==> src/rtl/display_scan_decoder.sv <==
// Decodes a scanned 4-digit 7-segment stream back to BCD; publishes after STABLE_FRAMES identical frames, all outputs registered.
// Optional DISPLAY_SCAN_BLANK_EN: pattern 00 in slot 0 (hours1 leading-zero blank) decodes to 0.
module display_scan_decoder #(
   parameter int STABLE_FRAMES = 2,
   parameter int SCAN_TIMEOUT  = 1024
) (
   input  logic       Clk,
   input  logic       Clr,
   input  logic [6:0] display_out,
   input  logic [3:0] segment_digit,
   output logic [3:0] hours1,
   output logic [3:0] hours0,
   output logic [3:0] mins1,
   output logic [3:0] mins0,
   output logic       frame_valid,
   output logic       upd,
   output logic       seq_err,
   output logic       seg_err
);

   localparam int TW = $clog2(SCAN_TIMEOUT + 1);
   localparam int SW = $clog2(STABLE_FRAMES + 1);

   typedef enum logic {S_HUNT, S_SCAN} state_t;

   state_t               r_state;
   logic [1:0]           r_slot;
   logic [TW-1:0]        r_tmo;
   logic [SW-1:0]        r_stable;
   logic                 r_poison;
   logic                 r_slot_bad;
   logic [3:0][3:0]      r_shadow;
   logic [3:0][3:0]      r_rec;
   logic [3:0][3:0]      r_pub;

   logic                 w_zero, w_onehot, w_multi;
   logic [1:0]           w_idx, w_next_slot;
   logic                 w_hold, w_adv, w_ooo, w_start, w_complete;
   logic [4:0]           w_dec;
   logic                 w_blank_ok, w_bad;
   logic [3:0]           w_dig;
   logic                 w_same;
   logic [SW-1:0]        w_cnt;

   function automatic logic [4:0] f_decode(input logic [6:0] i_pat);
      case (i_pat)
         7'h7E:   f_decode = {1'b1, 4'd0};
         7'h30:   f_decode = {1'b1, 4'd1};
         7'h6D:   f_decode = {1'b1, 4'd2};
         7'h79:   f_decode = {1'b1, 4'd3};
         7'h33:   f_decode = {1'b1, 4'd4};
         7'h5B:   f_decode = {1'b1, 4'd5};
         7'h5F:   f_decode = {1'b1, 4'd6};
         7'h70:   f_decode = {1'b1, 4'd7};
         7'h7F:   f_decode = {1'b1, 4'd8};
         7'h7B:   f_decode = {1'b1, 4'd9};
         default: f_decode = {1'b0, 4'hF};
      endcase
   endfunction

   always_comb begin
      w_zero   = (segment_digit == 4'd0);
      w_onehot = !w_zero && ((segment_digit & (segment_digit - 4'd1)) == 4'd0);
      w_multi  = !w_zero && !w_onehot;
      w_idx    = 2'd0;
      if (segment_digit[1]) w_idx = 2'd1;
      if (segment_digit[2]) w_idx = 2'd2;
      if (segment_digit[3]) w_idx = 2'd3;
      w_next_slot = r_slot + 2'd1;

      w_hold     = (r_state == S_SCAN) && w_onehot && (w_idx == r_slot);
      w_adv      = (r_state == S_SCAN) && w_onehot && (w_idx == w_next_slot);
      w_ooo      = (r_state == S_SCAN) && w_onehot && !w_hold && !w_adv;
      w_start    = (r_state == S_HUNT) && w_onehot && (w_idx == 2'd0);
      w_complete = w_adv && (r_slot == 2'd3);

      w_dec = f_decode(display_out);
`ifdef DISPLAY_SCAN_BLANK_EN
      w_blank_ok = (display_out == 7'h00) && (w_idx == 2'd0);
`else
      w_blank_ok = 1'b0;
`endif
      w_bad = !(w_dec[4] || w_blank_ok);
      w_dig = w_blank_ok ? 4'd0 : w_dec[3:0];

      // Frame-completion stable count (only consumed when w_complete and clean)
      w_same = (r_shadow == r_rec);
      if (!w_same)
         w_cnt = SW'(1);
      else if (r_stable == SW'(STABLE_FRAMES))
         w_cnt = r_stable;
      else
         w_cnt = r_stable + SW'(1);
   end

   always_ff @(posedge Clk or posedge Clr) begin
      if (Clr) begin
         r_state     <= S_HUNT;
         r_slot      <= 2'd0;
         r_tmo       <= '0;
         r_stable    <= '0;
         r_poison    <= 1'b0;
         r_slot_bad  <= 1'b0;
         r_shadow    <= '0;
         r_rec       <= '0;
         r_pub       <= '0;
         frame_valid <= 1'b0;
         upd         <= 1'b0;
         seq_err     <= 1'b0;
         seg_err     <= 1'b0;
      end else begin
         upd     <= 1'b0;
         seq_err <= 1'b0;
         seg_err <= 1'b0;
         if (w_multi || w_ooo) begin
            seq_err     <= 1'b1;
            frame_valid <= 1'b0;
            r_state     <= S_HUNT;
            r_stable    <= '0;
            r_tmo       <= '0;
            r_poison    <= 1'b0;
         end else if (r_state == S_HUNT) begin
            if (w_start) begin
               r_state        <= S_SCAN;
               r_slot         <= 2'd0;
               r_tmo          <= '0;
               r_shadow[0]    <= w_dig;
               r_poison       <= w_bad;
               r_slot_bad     <= w_bad;
               seg_err        <= w_bad;
            end
         end else begin
            if (w_hold) begin
               r_shadow[w_idx] <= w_dig;
               seg_err         <= w_bad && !r_slot_bad;
               r_slot_bad      <= r_slot_bad || w_bad;
               r_poison        <= r_poison || w_bad;
            end
            if (w_adv) begin
               // Advance beats a simultaneous timeout expiry
               r_slot          <= w_next_slot;
               r_tmo           <= '0;
               r_shadow[w_idx] <= w_dig;
               seg_err         <= w_bad;
               r_slot_bad      <= w_bad;
               if (w_complete) begin
                  r_poison <= w_bad;
                  if (r_poison) begin
                     r_stable <= '0;
                  end else begin
                     r_stable <= w_cnt;
                     if (!w_same) r_rec <= r_shadow;
                     if (w_cnt == SW'(STABLE_FRAMES)) begin
                        r_pub       <= r_shadow;
                        frame_valid <= 1'b1;
                        upd         <= (r_shadow != r_pub);
                     end
                  end
               end else begin
                  r_poison <= r_poison || w_bad;
               end
            end else if (r_tmo == TW'(SCAN_TIMEOUT - 1)) begin
               frame_valid <= 1'b0;
               r_state     <= S_HUNT;
               r_stable    <= '0;
               r_tmo       <= '0;
            end else begin
               r_tmo <= r_tmo + TW'(1);
            end
         end
      end
   end

   assign hours1 = r_pub[0];
   assign hours0 = r_pub[1];
   assign mins1  = r_pub[2];
   assign mins0  = r_pub[3];

endmodule

==> config.mk <==
export PLATFORM = asap7
export DESIGN_NAME = display_scan_decoder
export DESIGN_NICKNAME = d
export VERILOG_FILES = /design/src/rtl/display_scan_decoder.sv
export SDC_FILE = /design/constraint.sdc
export NUM_CORES = 1
export LEC_CHECK = 0
export CORE_UTILIZATION = 65
export CORNER = BC
export CTS_CLUSTER_SIZE = 10
export DETAILED_ROUTE_END_ITERATION = 7
export DONT_BUFFER_PORTS = 1
export PLACE_DENSITY = 0.84
export SYNTH_ARGS = -nofsm -noshare
export SYNTH_HDL_FRONTEND = slang
export SYNTH_SLANG_ARGS = --single-unit
export TNS_END_PERCENT = 5
==> constraint.sdc <==
# times in ps, capacitances in fF
create_clock -name Clk -period 430 [get_ports Clk]
set_clock_uncertainty 10 [all_clocks]
set_input_delay 64.5 -clock Clk [delete_from_list [all_inputs] [get_ports Clk]]
set_output_delay 64.5 -clock Clk [all_outputs]
set_load 1 [all_outputs]
* Word-level counts from Yosys, hierarchy flattened *
Cells that the tools add are included.

word-level totals
  bits in writable memories = 0
  output and inout bits = 20
  latch bits = 0
  bits of input ports = 13
  memories kept = 0
  word-level logic and storage cells = 157
  memory bits (read-only) = 0
  register bits = 70

operators by class
  $mul = 0
  equal/unequal tests = 24
  shift-type cells = 0
  reductions and logical operators = 37
  magnitude comparators = 2
  div/mod/pow operators = 0
  mux-type cells = 63
  add/sub/neg operators = 4
  bitwise operators = 5

operators with widths
  operator                                                                 count
  16-bit 2-to-1 mux                                                        4
  7-bit == test, second input constant                                     8
  11-bit 2-to-1 mux                                                        5
  5-bit one-hot mux with 10 select lines                                   1
  1-bit 2-to-1 mux                                                         34
  16-bit bitwise mux                                                       2
  2-bit 2-to-1 mux                                                         13
  16-bit == test                                                           1
  16-bit inequality test                                                   1
  7-bit by 6-bit == test with 1-bit output, second input constant          2
  1-bit logical AND                                                        12
  4-bit 2-to-1 mux                                                         3
  6-bit AND reduction                                                      2
  11-bit by 1-bit adder with 11-bit output, second input constant          1
  11-bit by 10-bit == test with 1-bit output, second input constant        1
  3-bit by 1-bit inequality test with 1-bit output, second input constant  3
  3-bit AND reduction                                                      3
  4-bit demux with 2-bit select                                            1
  4-bit logical NOT                                                        2
  2-bit == test, second input constant                                     3
  1-bit logical NOT                                                        6
  2-bit AND reduction                                                      3
  3-bit nonzero test                                                       2
  5-bit AND reduction                                                      1
  13 further kinds                                                         21

* Depth between registers and ports, before layout *
Gate-level depths: netlist (run 1).

  word-level depth = 14
  depth in mapped cells = 9
  mapped depth without buffers = 8

* Least setup slack after synthesis (run 1) *
Ideal clock, no wire load.

  kind = in2reg
  start point = input port segment_digit[1]
  end point = register r_rec[0] (netlist name)
  path buffers = 2
  setup time = 15.2 ps
  slack = 161.1 ps
  stages on the path = 9
  data required time = 404.8 ps
  data arrival time = 243.7 ps
  path through = BUFx3 INVx1 AND3x1 OA31x2 OAI21x1 OR5x1 BUFx3 AND2x2 AOI21x1

between the ends
  cells in the longest elaborated chain, start to end = 12
  elaborated cells on any way between the ends = 24
  those cells by class = add/sub: 1; eq/ne: 2; mux: 3; bitwise: 2; reduce/logical: 16

RTL lines
  element                                      RTL line    RTL
  from (decl)                                  10          input logic [3:0] segment_digit,
  4-bit by 1-bit subtractor with 4-bit output  63          w_onehot = !w_zero && ((segment_digit & (segment_digit - 4'd1)) == 4'd0);
  4-bit bitwise AND                            63
  4-bit logical NOT                            63
  1-bit logical AND                            63
  1-bit logical AND                            71, 72, 73
  1-bit logical AND                            71          w_hold = (r_state == S_SCAN) && w_onehot && (w_idx == r_slot);
  1-bit logical NOT                            73          w_ooo = (r_state == S_SCAN) && w_onehot && !w_hold && !w_adv;
  1-bit logical AND (2 in series)              73
  1-bit logical OR                             115         if (w_multi || w_ooo) begin
  1-bit inverter (no source line)              n/a
  6-bit AND reduction (no source line) (*)     n/a
  to (signal assigned)                         152         if (!w_same) r_rec <= r_shadow;
  to (decl)                                    33          logic [3:0][3:0] r_rec;

Mark *: on every way between the ends. The rest lies on a longest branch, timed or not.
A chain may end at the register's enable or synchronous reset.

* Worst setup path after layout (run 1) *
  start point = register r_state
  end point = register r_rec[2] (netlist name)

between the ends
  cells in the longest elaborated chain, start to end = 8
  elaborated cells on any way between the ends = 11
  those cells by class = bitwise: 1; reduce/logical: 10

RTL lines
  element                                   RTL line    RTL
  from (decl)                               26          state_t r_state;
  from (signal assigned)                    98          r_state <= S_HUNT;
  from (signal assigned)                    118         r_state <= S_HUNT;
  from (signal assigned)                    124         r_state <= S_SCAN;
  1-bit logical AND                         71, 72, 73
  1-bit logical AND                         71
  1-bit logical NOT                         73
  1-bit logical AND (2 in series)           73
  1-bit logical OR                          115
  1-bit inverter (no source line)           n/a
  6-bit AND reduction (no source line) (*)  n/a

Marked as above.

==> results.cfg, run 1 <==
[status]
run_status = finished, final reports clean

[synth]
synth_cells = 431
ys_types = 36
netlist.area_leader.share_pct = 43.1
yosysWarningCount = 1
ys_seq_area_share_pct = 43.1
synth_top_area_cell = DFFASRHQNx1
syn_avg_cell_area_um2 = 0.143
netlist_area_um2 = 61.6
synthTopCellsByArea = DFFASRHQNx1 (43%), NAND2x1 (6.8%), OA21x2 (6.6%)
ys_ff_latch = 70

[detailed_routing]
route.detailed.drc = 0
drtPass1Iterations = 3
wl_per_cell_um = 1.85
ant_nets = 0
via_per_inst = 7.07
wirelength_um = 1030
drt_iter0_drc = 132
num_vias = 3931

[power]
pwr-share-comb_pct = 16.8
p_leak_nw = 36.8
total_power_mw = 0.391
p_clk_share_pct = 34.1
p_int_mw = 0.252
swShare_pct = 35.7
power_switching_mw = 0.140
ir_drop_v = 0.00198
powerDensity_mw_per_mm2 = 5980
power_frac_seq_pct = 49.1

[grt]
grt_max_degree = 71
grt-ovfl-total = 0
grt_pass1_wl_um = 1690
grt_use_total_pct = 9.48
grt_pass1_vias = 3538

[min_path]
hp-class = input port to flop
min-delay-start = segment_digit[0]

[clock_tree]
clk_latency_ps = 48
cts.sinks = 70
cts_setup_buffers = 0
cts_made_buffers = 9
ctsHoldBuffers = 0
cts_root_buf = BUFx2
cts.path.max_buffers = 2
cts_tree = done
clkTransAtPathRegs_ps = 25
htreeDepth = 3
post_cts_resized = 0

[worst_setup_path]
regToRegStartpoint = r_state
cp-start-kind = flop
setup.worst_path.start = r_state
cp_max_fo = 20
critPathKind = flop to flop
end_kind = flop
critPathRequiredTime_ps = 452
crit_arrival_ps = 327

[sta]
tightest_slew_ps = 225
period_share_pct = 70.9
maxSlewHeadroom_pct = 29.7
setup_viol = 0
fin_hold_ws_ps = 22.9
period_needed_ps = 305
layout_setup_ws_ps = 125
rsz0062_at_grt = no
max_freq_mhz = 3280
finalHoldViolCount = 0
finalMaxSlewViolations = 0
tns_ps = 0

[placed_design]
place.gp.congestion = 0.545
port_buffers = 0
post-place-ws_ps = 130
postPlaceCellArea_um2 = 64.2
placedCellCount = 540
dpl.hpwl_um = 773

[layout]
area_delta_synth_final_pct = 6.20
drive_gt1_share_pct = 28.2
final_nets = 494
final_cell_mix = DFFASRHQNx1 (70), TIEHIx1 (70), NAND2x1 (48)
final_cells = 556
stdcell_area_um2 = 65.4
fillers = 488
finish.utilization_pct = 71.7
diodes = 0

[floorplan]
io_pins = 33
coreArea_um2 = 91.3
fp.dieH_um = 11.7
die_w_um = 11.7
core.rowCount = 35
initial_core_util_pct = 67.5
die-area_um2 = 138

[run]
cap_violations = 0
-- flip-flops by register name, indices dropped and copies added, names as in the netlist, 2 cells and up --
| register | cells |
|---|---|
| hours0 | 4 |
| hours1 | 4 |
| mins0 | 4 |
| mins1 | 4 |
| r_rec | 16 |
| r_shadow | 16 |
| r_slot | 2 |
| r_stable | 2 |
| r_tmo | 11 |
-- worst paths after layout --
kind / end / slack [ps] / depth (start not counted)
setup / recovery: r_rec[2] / 125 / 6
hold / removal: r_state / 23 / 3
setup reg to reg: r_rec[2] / 125 / 6
hold reg to reg: r_slot_bad / 29 / 1
max in group asynchronous: r_shadow[8] / 322 / 1
min in group asynchronous: mins1[3] / 42 / 1
-- logic make-up after synthesis --
logic type / share of synthesized area [%]
other cells: 0.0710
simple gates: 23.2
flops: 43.1
buf+inv: 7.52
xor+xnor: 10.4
fa+ha+maj: 0.213
compound gates: 15.5
-- worst max-delay path: stages, from the launching register on --
cell and delay (ps):
DFFASRHQNx1 70, INVx1 33, OA31x2 34, OAI21x1 21
OR5x1 77, AND2x2 32, AOI21x1 9
-- synthesized netlist by cell type --
cell type / n
XOR2x1: 1
AND5x2: 2
MAJx2: 1
DFFASRHQNx1: 70
INVx1: 48
BUFx4f: 1
OAI21x1: 7
XOR2x2: 19
OR2x4: 1
OR4x1: 11
AOI21x1: 14
AND3x4: 1
NAND2x1: 48
BUFx3: 7
OR3x4: 2
OA211x2: 6
OR2x2: 5
XNOR2x2: 20
OA21x2: 40
TIEHIx1: 1
AO32x1: 3
OR3x1: 14
AND4x1: 5
OR4x2: 1
AO21x1: 17
OA31x2: 1
INVx2: 1
AND2x2: 20
OR5x1: 6
BUFx6f: 2
AND3x1: 20
AO221x1: 1
BUFx2: 20
AOI22x1: 1
NOR2x1: 13
NAND3x1: 1
-- layer usage --
layer | global-route usage (%) | part of all wire, % | up-vias | wire, um
M1 | - | - | 1448 | -
M5 | 2.30 | 2.0 | 2 | 21
M3 | 17.9 | 47 | 287 | 486
M6 | 0 | 0.19 | 0 | 2
M2 | 23.7 | 38 | 2178 | 391
M7 | 0 | 0 | - | 0
M4 | 2.92 | 12 | 16 | 126
-- final cells by class --
class | count | area (um^2) | share of cell area, %
tap | 70 | 2.04 | 3.12
inverter | 49 | 2.17 | 3.32
clock buffer | 11 | 0.802 | 1.23
sequential | 70 | 26.5 | 40.5
clock inverter | 5 | 0.423 | 0.646
tie | 70 | 3.06 | 4.68
multi-input combinational | 281 | 30.4 | 46.5
-- power groups by stage --
stage                     sequential [mW]  clock [mW]  combinational (mW)
after floorplan                     0.189           0              0.0736
after global placement              0.197           0              0.0646
after detailed placement            0.198           0              0.0652
after CTS                           0.192       0.134              0.0653
after global routing                0.193       0.141              0.0690
final                               0.192       0.134              0.0656
Note: power is estimated with default switching activity, not from simulation.
==> inputs of run 2 (changes only) <==
--- a/config.mk
+++ b/config.mk
@@ -5,12 +5,12 @@
 export SDC_FILE = /design/constraint.sdc
 export NUM_CORES = 1
 export LEC_CHECK = 0
-export CORE_UTILIZATION = 65
+export CORE_UTILIZATION = 64
 export CORNER = BC
 export CTS_CLUSTER_SIZE = 10
 export DETAILED_ROUTE_END_ITERATION = 7
 export DONT_BUFFER_PORTS = 1
-export PLACE_DENSITY = 0.84
+export PLACE_DENSITY = 0.82
 export SYNTH_ARGS = -nofsm -noshare
 export SYNTH_HDL_FRONTEND = slang
 export SYNTH_SLANG_ARGS = --single-unit
==> constraint.sdc (replaced) <==
# times in ps, capacitances in fF
create_clock -name Clk -period 310 [get_ports Clk]
set_clock_uncertainty 10 [all_clocks]
set_input_delay 46.5 -clock Clk [delete_from_list [all_inputs] [get_ports Clk]]
set_output_delay 46.5 -clock Clk [all_outputs]
set_load 1 [all_outputs]
==> results.cfg, run 2 (synthesis results as in run 1) <==
[layout]
stdcell_area_um2 = 67.0
regArea_um2 = 26.5
drive_gt1_share_pct = 30.1
area_delta_synth_final_pct = 8.63
fillers = 490
final_nets = 507
final_cell_mix = DFFASRHQNx1 (70), TIEHIx1 (70), NAND2x1 (48)
multi_input_area_um2 = 30.4
reg_top3 = r_rec x16, r_shadow x16, r_tmo x11
diodes = 0

[sta]
period_needed_ps = 272
setup_viol = 0
tightest_slew_ps = 135
finalHoldViolCount = 0
period_share_pct = 87.6
rsz0062_at_grt = no
max_freq_mhz = 3680
finalMaxSlewViolations = 0
maxSlewHeadroom_pct = 57.9
tns_ps = 0

[status]
run_status = finished, final reports clean

[power]
pwr-share-comb_pct = 16.5
swShare_pct = 32.2
ir_drop_v = 0.00296
powerDensity_mw_per_mm2 = 8610
power_switching_mw = 0.186
p_int_mw = 0.391
p_leak_nw = 38.4
power_frac_seq_pct = 45.7
p_clk_share_pct = 37.8

[worst_setup_path]
cp_max_fo = 20
critPathKind = flop to flop
end_kind = flop
cp-start-kind = flop
cpPeakStageDelay_ps = 67
crit_arrival_ps = 293
path_cells = NOR2x1, AO32x1, OAI21x1, OR5x1, BUFx3, AND2x2, AOI21x1
r2r_cells = 7
critPathRequiredTime_ps = 332
slowest_stage = DFFASRHQNx1

[clock_tree]
post_cts_resized = 0
cts_setup_buffers = 0
cts_tree = done
clk_latency_ps = 46
cts.sinks = 70
cts.path.max_buffers = 2
cts_root_buf = BUFx2
ctsHoldBuffers = 2
htreeDepth = 3
cts_made_buffers = 9
clkTransAtPathRegs_ps = 26

[floorplan]
core.rowCount = 36
die_w_um = 11.8
io_pins = 33
initial_core_util_pct = 64.9
coreArea_um2 = 95.0
die-area_um2 = 140
fp.dieH_um = 11.8

[run]
cap_violations = 0

[detailed_routing]
ant_nets = 0
route.detailed.drc = 0
wirelength_um = 1010
drtPass1Iterations = 4
via_per_inst = 6.84
num_vias = 3904
drt_iter0_drc = 80
wl_per_cell_um = 1.77

[grt]
grt_use_total_pct = 9.38
grt_pass1_wl_um = 1690
grt-ovfl-total = 0
grt_pass1_vias = 3544
grt_max_degree = 54

[placed_design]
dpl.hpwl_um = 749
port_buffers = 0
postPlaceCellArea_um2 = 65.3
place.gp.congestion = 0.541

[min_path]
hp-class = input port to flop
worstHoldPathCells = 3
## run 2: per-stage QoR
step	utilization (%)	cells	worst slack, ps	power, mW	hold slack, ps
after floorplan	-	500	59.1	0.365	26.3
after CTS	70.5	571	42.0	0.576	4.47
after detailed placement	68.7	553	47.0	0.365	29.5
after global placement	68.7	553	50.9	0.364	28.1
after global routing	70.5	571	28.9	0.593	3.11
final	70.5	571	38.4	0.576	5.68
## run 2: final timing paths
path / from / end / slack [ps]
setup / recovery: r_slot[0] / r_rec[10] / 38
hold / removal: segment_digit[0] / r_state / 6
setup reg to reg: r_slot[0] / r_rec[10] / 38
hold reg to reg: r_slot_bad / r_slot_bad / 29
max in group asynchronous: Clr / r_rec[10] / 234
min in group asynchronous: Clr / hours1[1] / 11
## run 2: critical path: cells and delay by family (launching register included)
kind / cells / cell delay [ps]
DFF: 1 / 67
and+or+nand+nor: 3 / 88
buffers and inverters: 1 / 26
AOI/OAI and AO/OA: 3 / 60
## run 2: final cells by class
cell class	instances	share of cell area [%]
clock buffers	14	2.00
clock inverters	2	0.240
inverters	49	3.24
multi-input cells	281	45.4
flip-flops and latches	70	39.6
well taps	72	3.14
tie cells	70	4.57
repair buffers	13	1.74
## run 2: per-layer routing
layer	part of all wire, %	GRT usage (%)	vias up	routed length [um]
M1	-	-	1474	-
M6	0	0	0	0
M7	0	0	-	0
M4	12	3.29	22	126
M5	2.0	2.05	0	20
M2	39	23.3	2168	391
M3	47	17.8	240	475
## run 2: power by group through the flow
stage	Sequential [mW]	Combinational [mW]	Clock, mW
final	0.264	0.0949	0.218
after CTS	0.263	0.0946	0.218
after global placement	0.271	0.0930	0
after global routing	0.265	0.0997	0.229
after detailed placement	0.271	0.0937	0
after floorplan	0.263	0.102	0
==> inputs of run 3 (changes only) <==
--- a/config.mk
+++ b/config.mk
@@ -5,6 +5,7 @@
 export SDC_FILE = /design/constraint.sdc
 export NUM_CORES = 1
 export LEC_CHECK = 0
+export CORE_MARGIN = 0.5
 export CORE_UTILIZATION = 64
 export CORNER = BC
 export CTS_CLUSTER_SIZE = 10
==> results.cfg, run 3 (synthesis results as in run 1) <==
[floorplan]
io_pins = 33
initial_core_util_pct = 65.2
die-area_um2 = 117
fp.dieH_um = 10.8
die_w_um = 10.8
core.rowCount = 36
coreArea_um2 = 94.5

[min_path]
hp-class = input port to asynchronous set/reset pin

[detailed_routing]
ant_nets = 0
route.detailed.drc = 0
wl_per_cell_um = 1.79
num_vias = 4016
wirelength_um = 1030
drt_iter0_drc = 105
drtPass1Iterations = 2
via_per_inst = 6.98

[layout]
diodes = 0
final_cell_mix = DFFASRHQNx1 (70), TIEHIx1 (70), NAND2x1 (48)
area_delta_synth_final_pct = 9.63
final_nets = 513
drive_gt1_share_pct = 30.6
reg_top3 = r_rec x16, r_shadow x16, r_tmo x11

[worst_setup_path]
r2r_cells = 8
cpPeakStageDelay_ps = 68
crit_arrival_ps = 310
critPathRequiredTime_ps = 334
cpMostUsedCell = OA211x2
critPathKind = flop to flop
reg2reg_slack_ps = 24
regToRegStartpoint = r_slot[0]
cp-start-kind = flop
path_cells = INVx1, AND2x2, OA211x2, OA211x2, AND5x2, BUFx6f, NAND2x1, OA21x2
critical-path-top-delay-family = compound AO/OA/AOI/OAI gates
setup.worst_path.start = r_slot[0]
slowest_stage = DFFASRHQNx1
crit_cells = 8
crit_end = hours1[0]
r2r_end = hours1[0]
end_kind = flop
cp_max_fo = 19
cp_num_buf_inv = 2

[clock_tree]
cts_tree = done
clkTransAtPathRegs_ps = 26
cts.sinks = 70
cts_root_buf = BUFx2
htreeDepth = 3
cts_made_buffers = 9
cts_setup_buffers = 0
clk_latency_ps = 46
cts.path.max_buffers = 2

[sta]
setup_viol = 0
tns_ps = 0
max_freq_mhz = 3490
finalMaxSlewViolations = 0
layout_setup_ws_ps = 23.7
finalHoldViolCount = 0
rsz0062_at_grt = no
tightest_slew_ps = 123
maxSlewHeadroom_pct = 61.5
period_needed_ps = 286
period_share_pct = 92.4

[placed_design]
port_buffers = 0
dpl.hpwl_um = 765
place.gp.congestion = 0.541
post-place-ws_ps = 33.6

[grt]
grt_use_total_pct = 11.6
grt_pass1_vias = 3520
grt_pass1_wl_um = 1670
grt-ovfl-total = 0
grt_max_degree = 71

[power]
ir_drop_v = 0.00357
powerDensity_mw_per_mm2 = 8700
p_leak_nw = 39.2
total_power_mw = 0.588

[status]
run_status = finished, final reports clean

[run]
cap_violations = 0
run 3: cell types whose count changed in the layout (fill, tap and decap cells not counted), sizes merged:
cell  before  now
BUF       27   31
run 3: worst min path at each step:
stage / cells after the start / end / startpoint
2_1_floorplan: 1 / r_slot_bad / r_slot_bad
3_3_place_gp: 1 / r_slot_bad / r_slot_bad
3_5_place_dp: 1 / r_slot_bad / r_slot_bad
4_1_cts: 2 / upd / Clr
5_1_grt: 3 / r_state / segment_digit[0]
6_report: 3 / mins1[0] / Clr
run 3: power breakdown:
group	switching, mW	internal, mW	leakage, nW	total, mW
clock	0.118	0.107	1.19	0.226
combinational	0.0539	0.0470	30.1	0.101
sequential	0.0140	0.247	7.94	0.261
run 3: area by class of cell:
class	count	area [um^2]
Clock buffer	12	1.36
Clock inverter	2	0.160
Fill cell	448	26.9
Inverter	49	2.17
Multi-Input combinational cell	281	30.4
Sequential cell	70	26.5
Tap cell	72	2.10
Tie cell	70	3.06
Timing Repair Buffer	19	1.76
run 3: through the flow:
step	utilization [%]	instances	hold slack, ps	area [um^2]
2_1_floorplan	-	500	26.3	64.6
3_3_place_gp	69.8	560	28.4	66.0
3_5_place_dp	69.8	560	28.6	66.0
4_1_cts	71.4	574	0.162	67.5
5_1_grt	71.5	575	2.59	67.6
6_report	71.5	575	4.47	67.6
run 3: worst min-delay path, cell delays in order:
cell	delay, ps
BUFx2	11
INVx2	5
BUFx6f	26
run 3: what timing repair did:
action,CTS,global route
endpoints found under the hold margin,0,17
resized for setup,0,0
hold buffers,0,1
run 3: layer usage:
| metal | vias up | track usage (%) | wire length (um) |
|---|---|---|---|
| M7 | - | 0 | 0 |
| M6 | 0 | 0 | 0 |
| M5 | 0 | 3.10 | 21 |
| M4 | 25 | 2.71 | 129 |
| M3 | 280 | 22.3 | 503 |
| M2 | 2227 | 29.0 | 374 |
| M1 | 1484 | - | - |
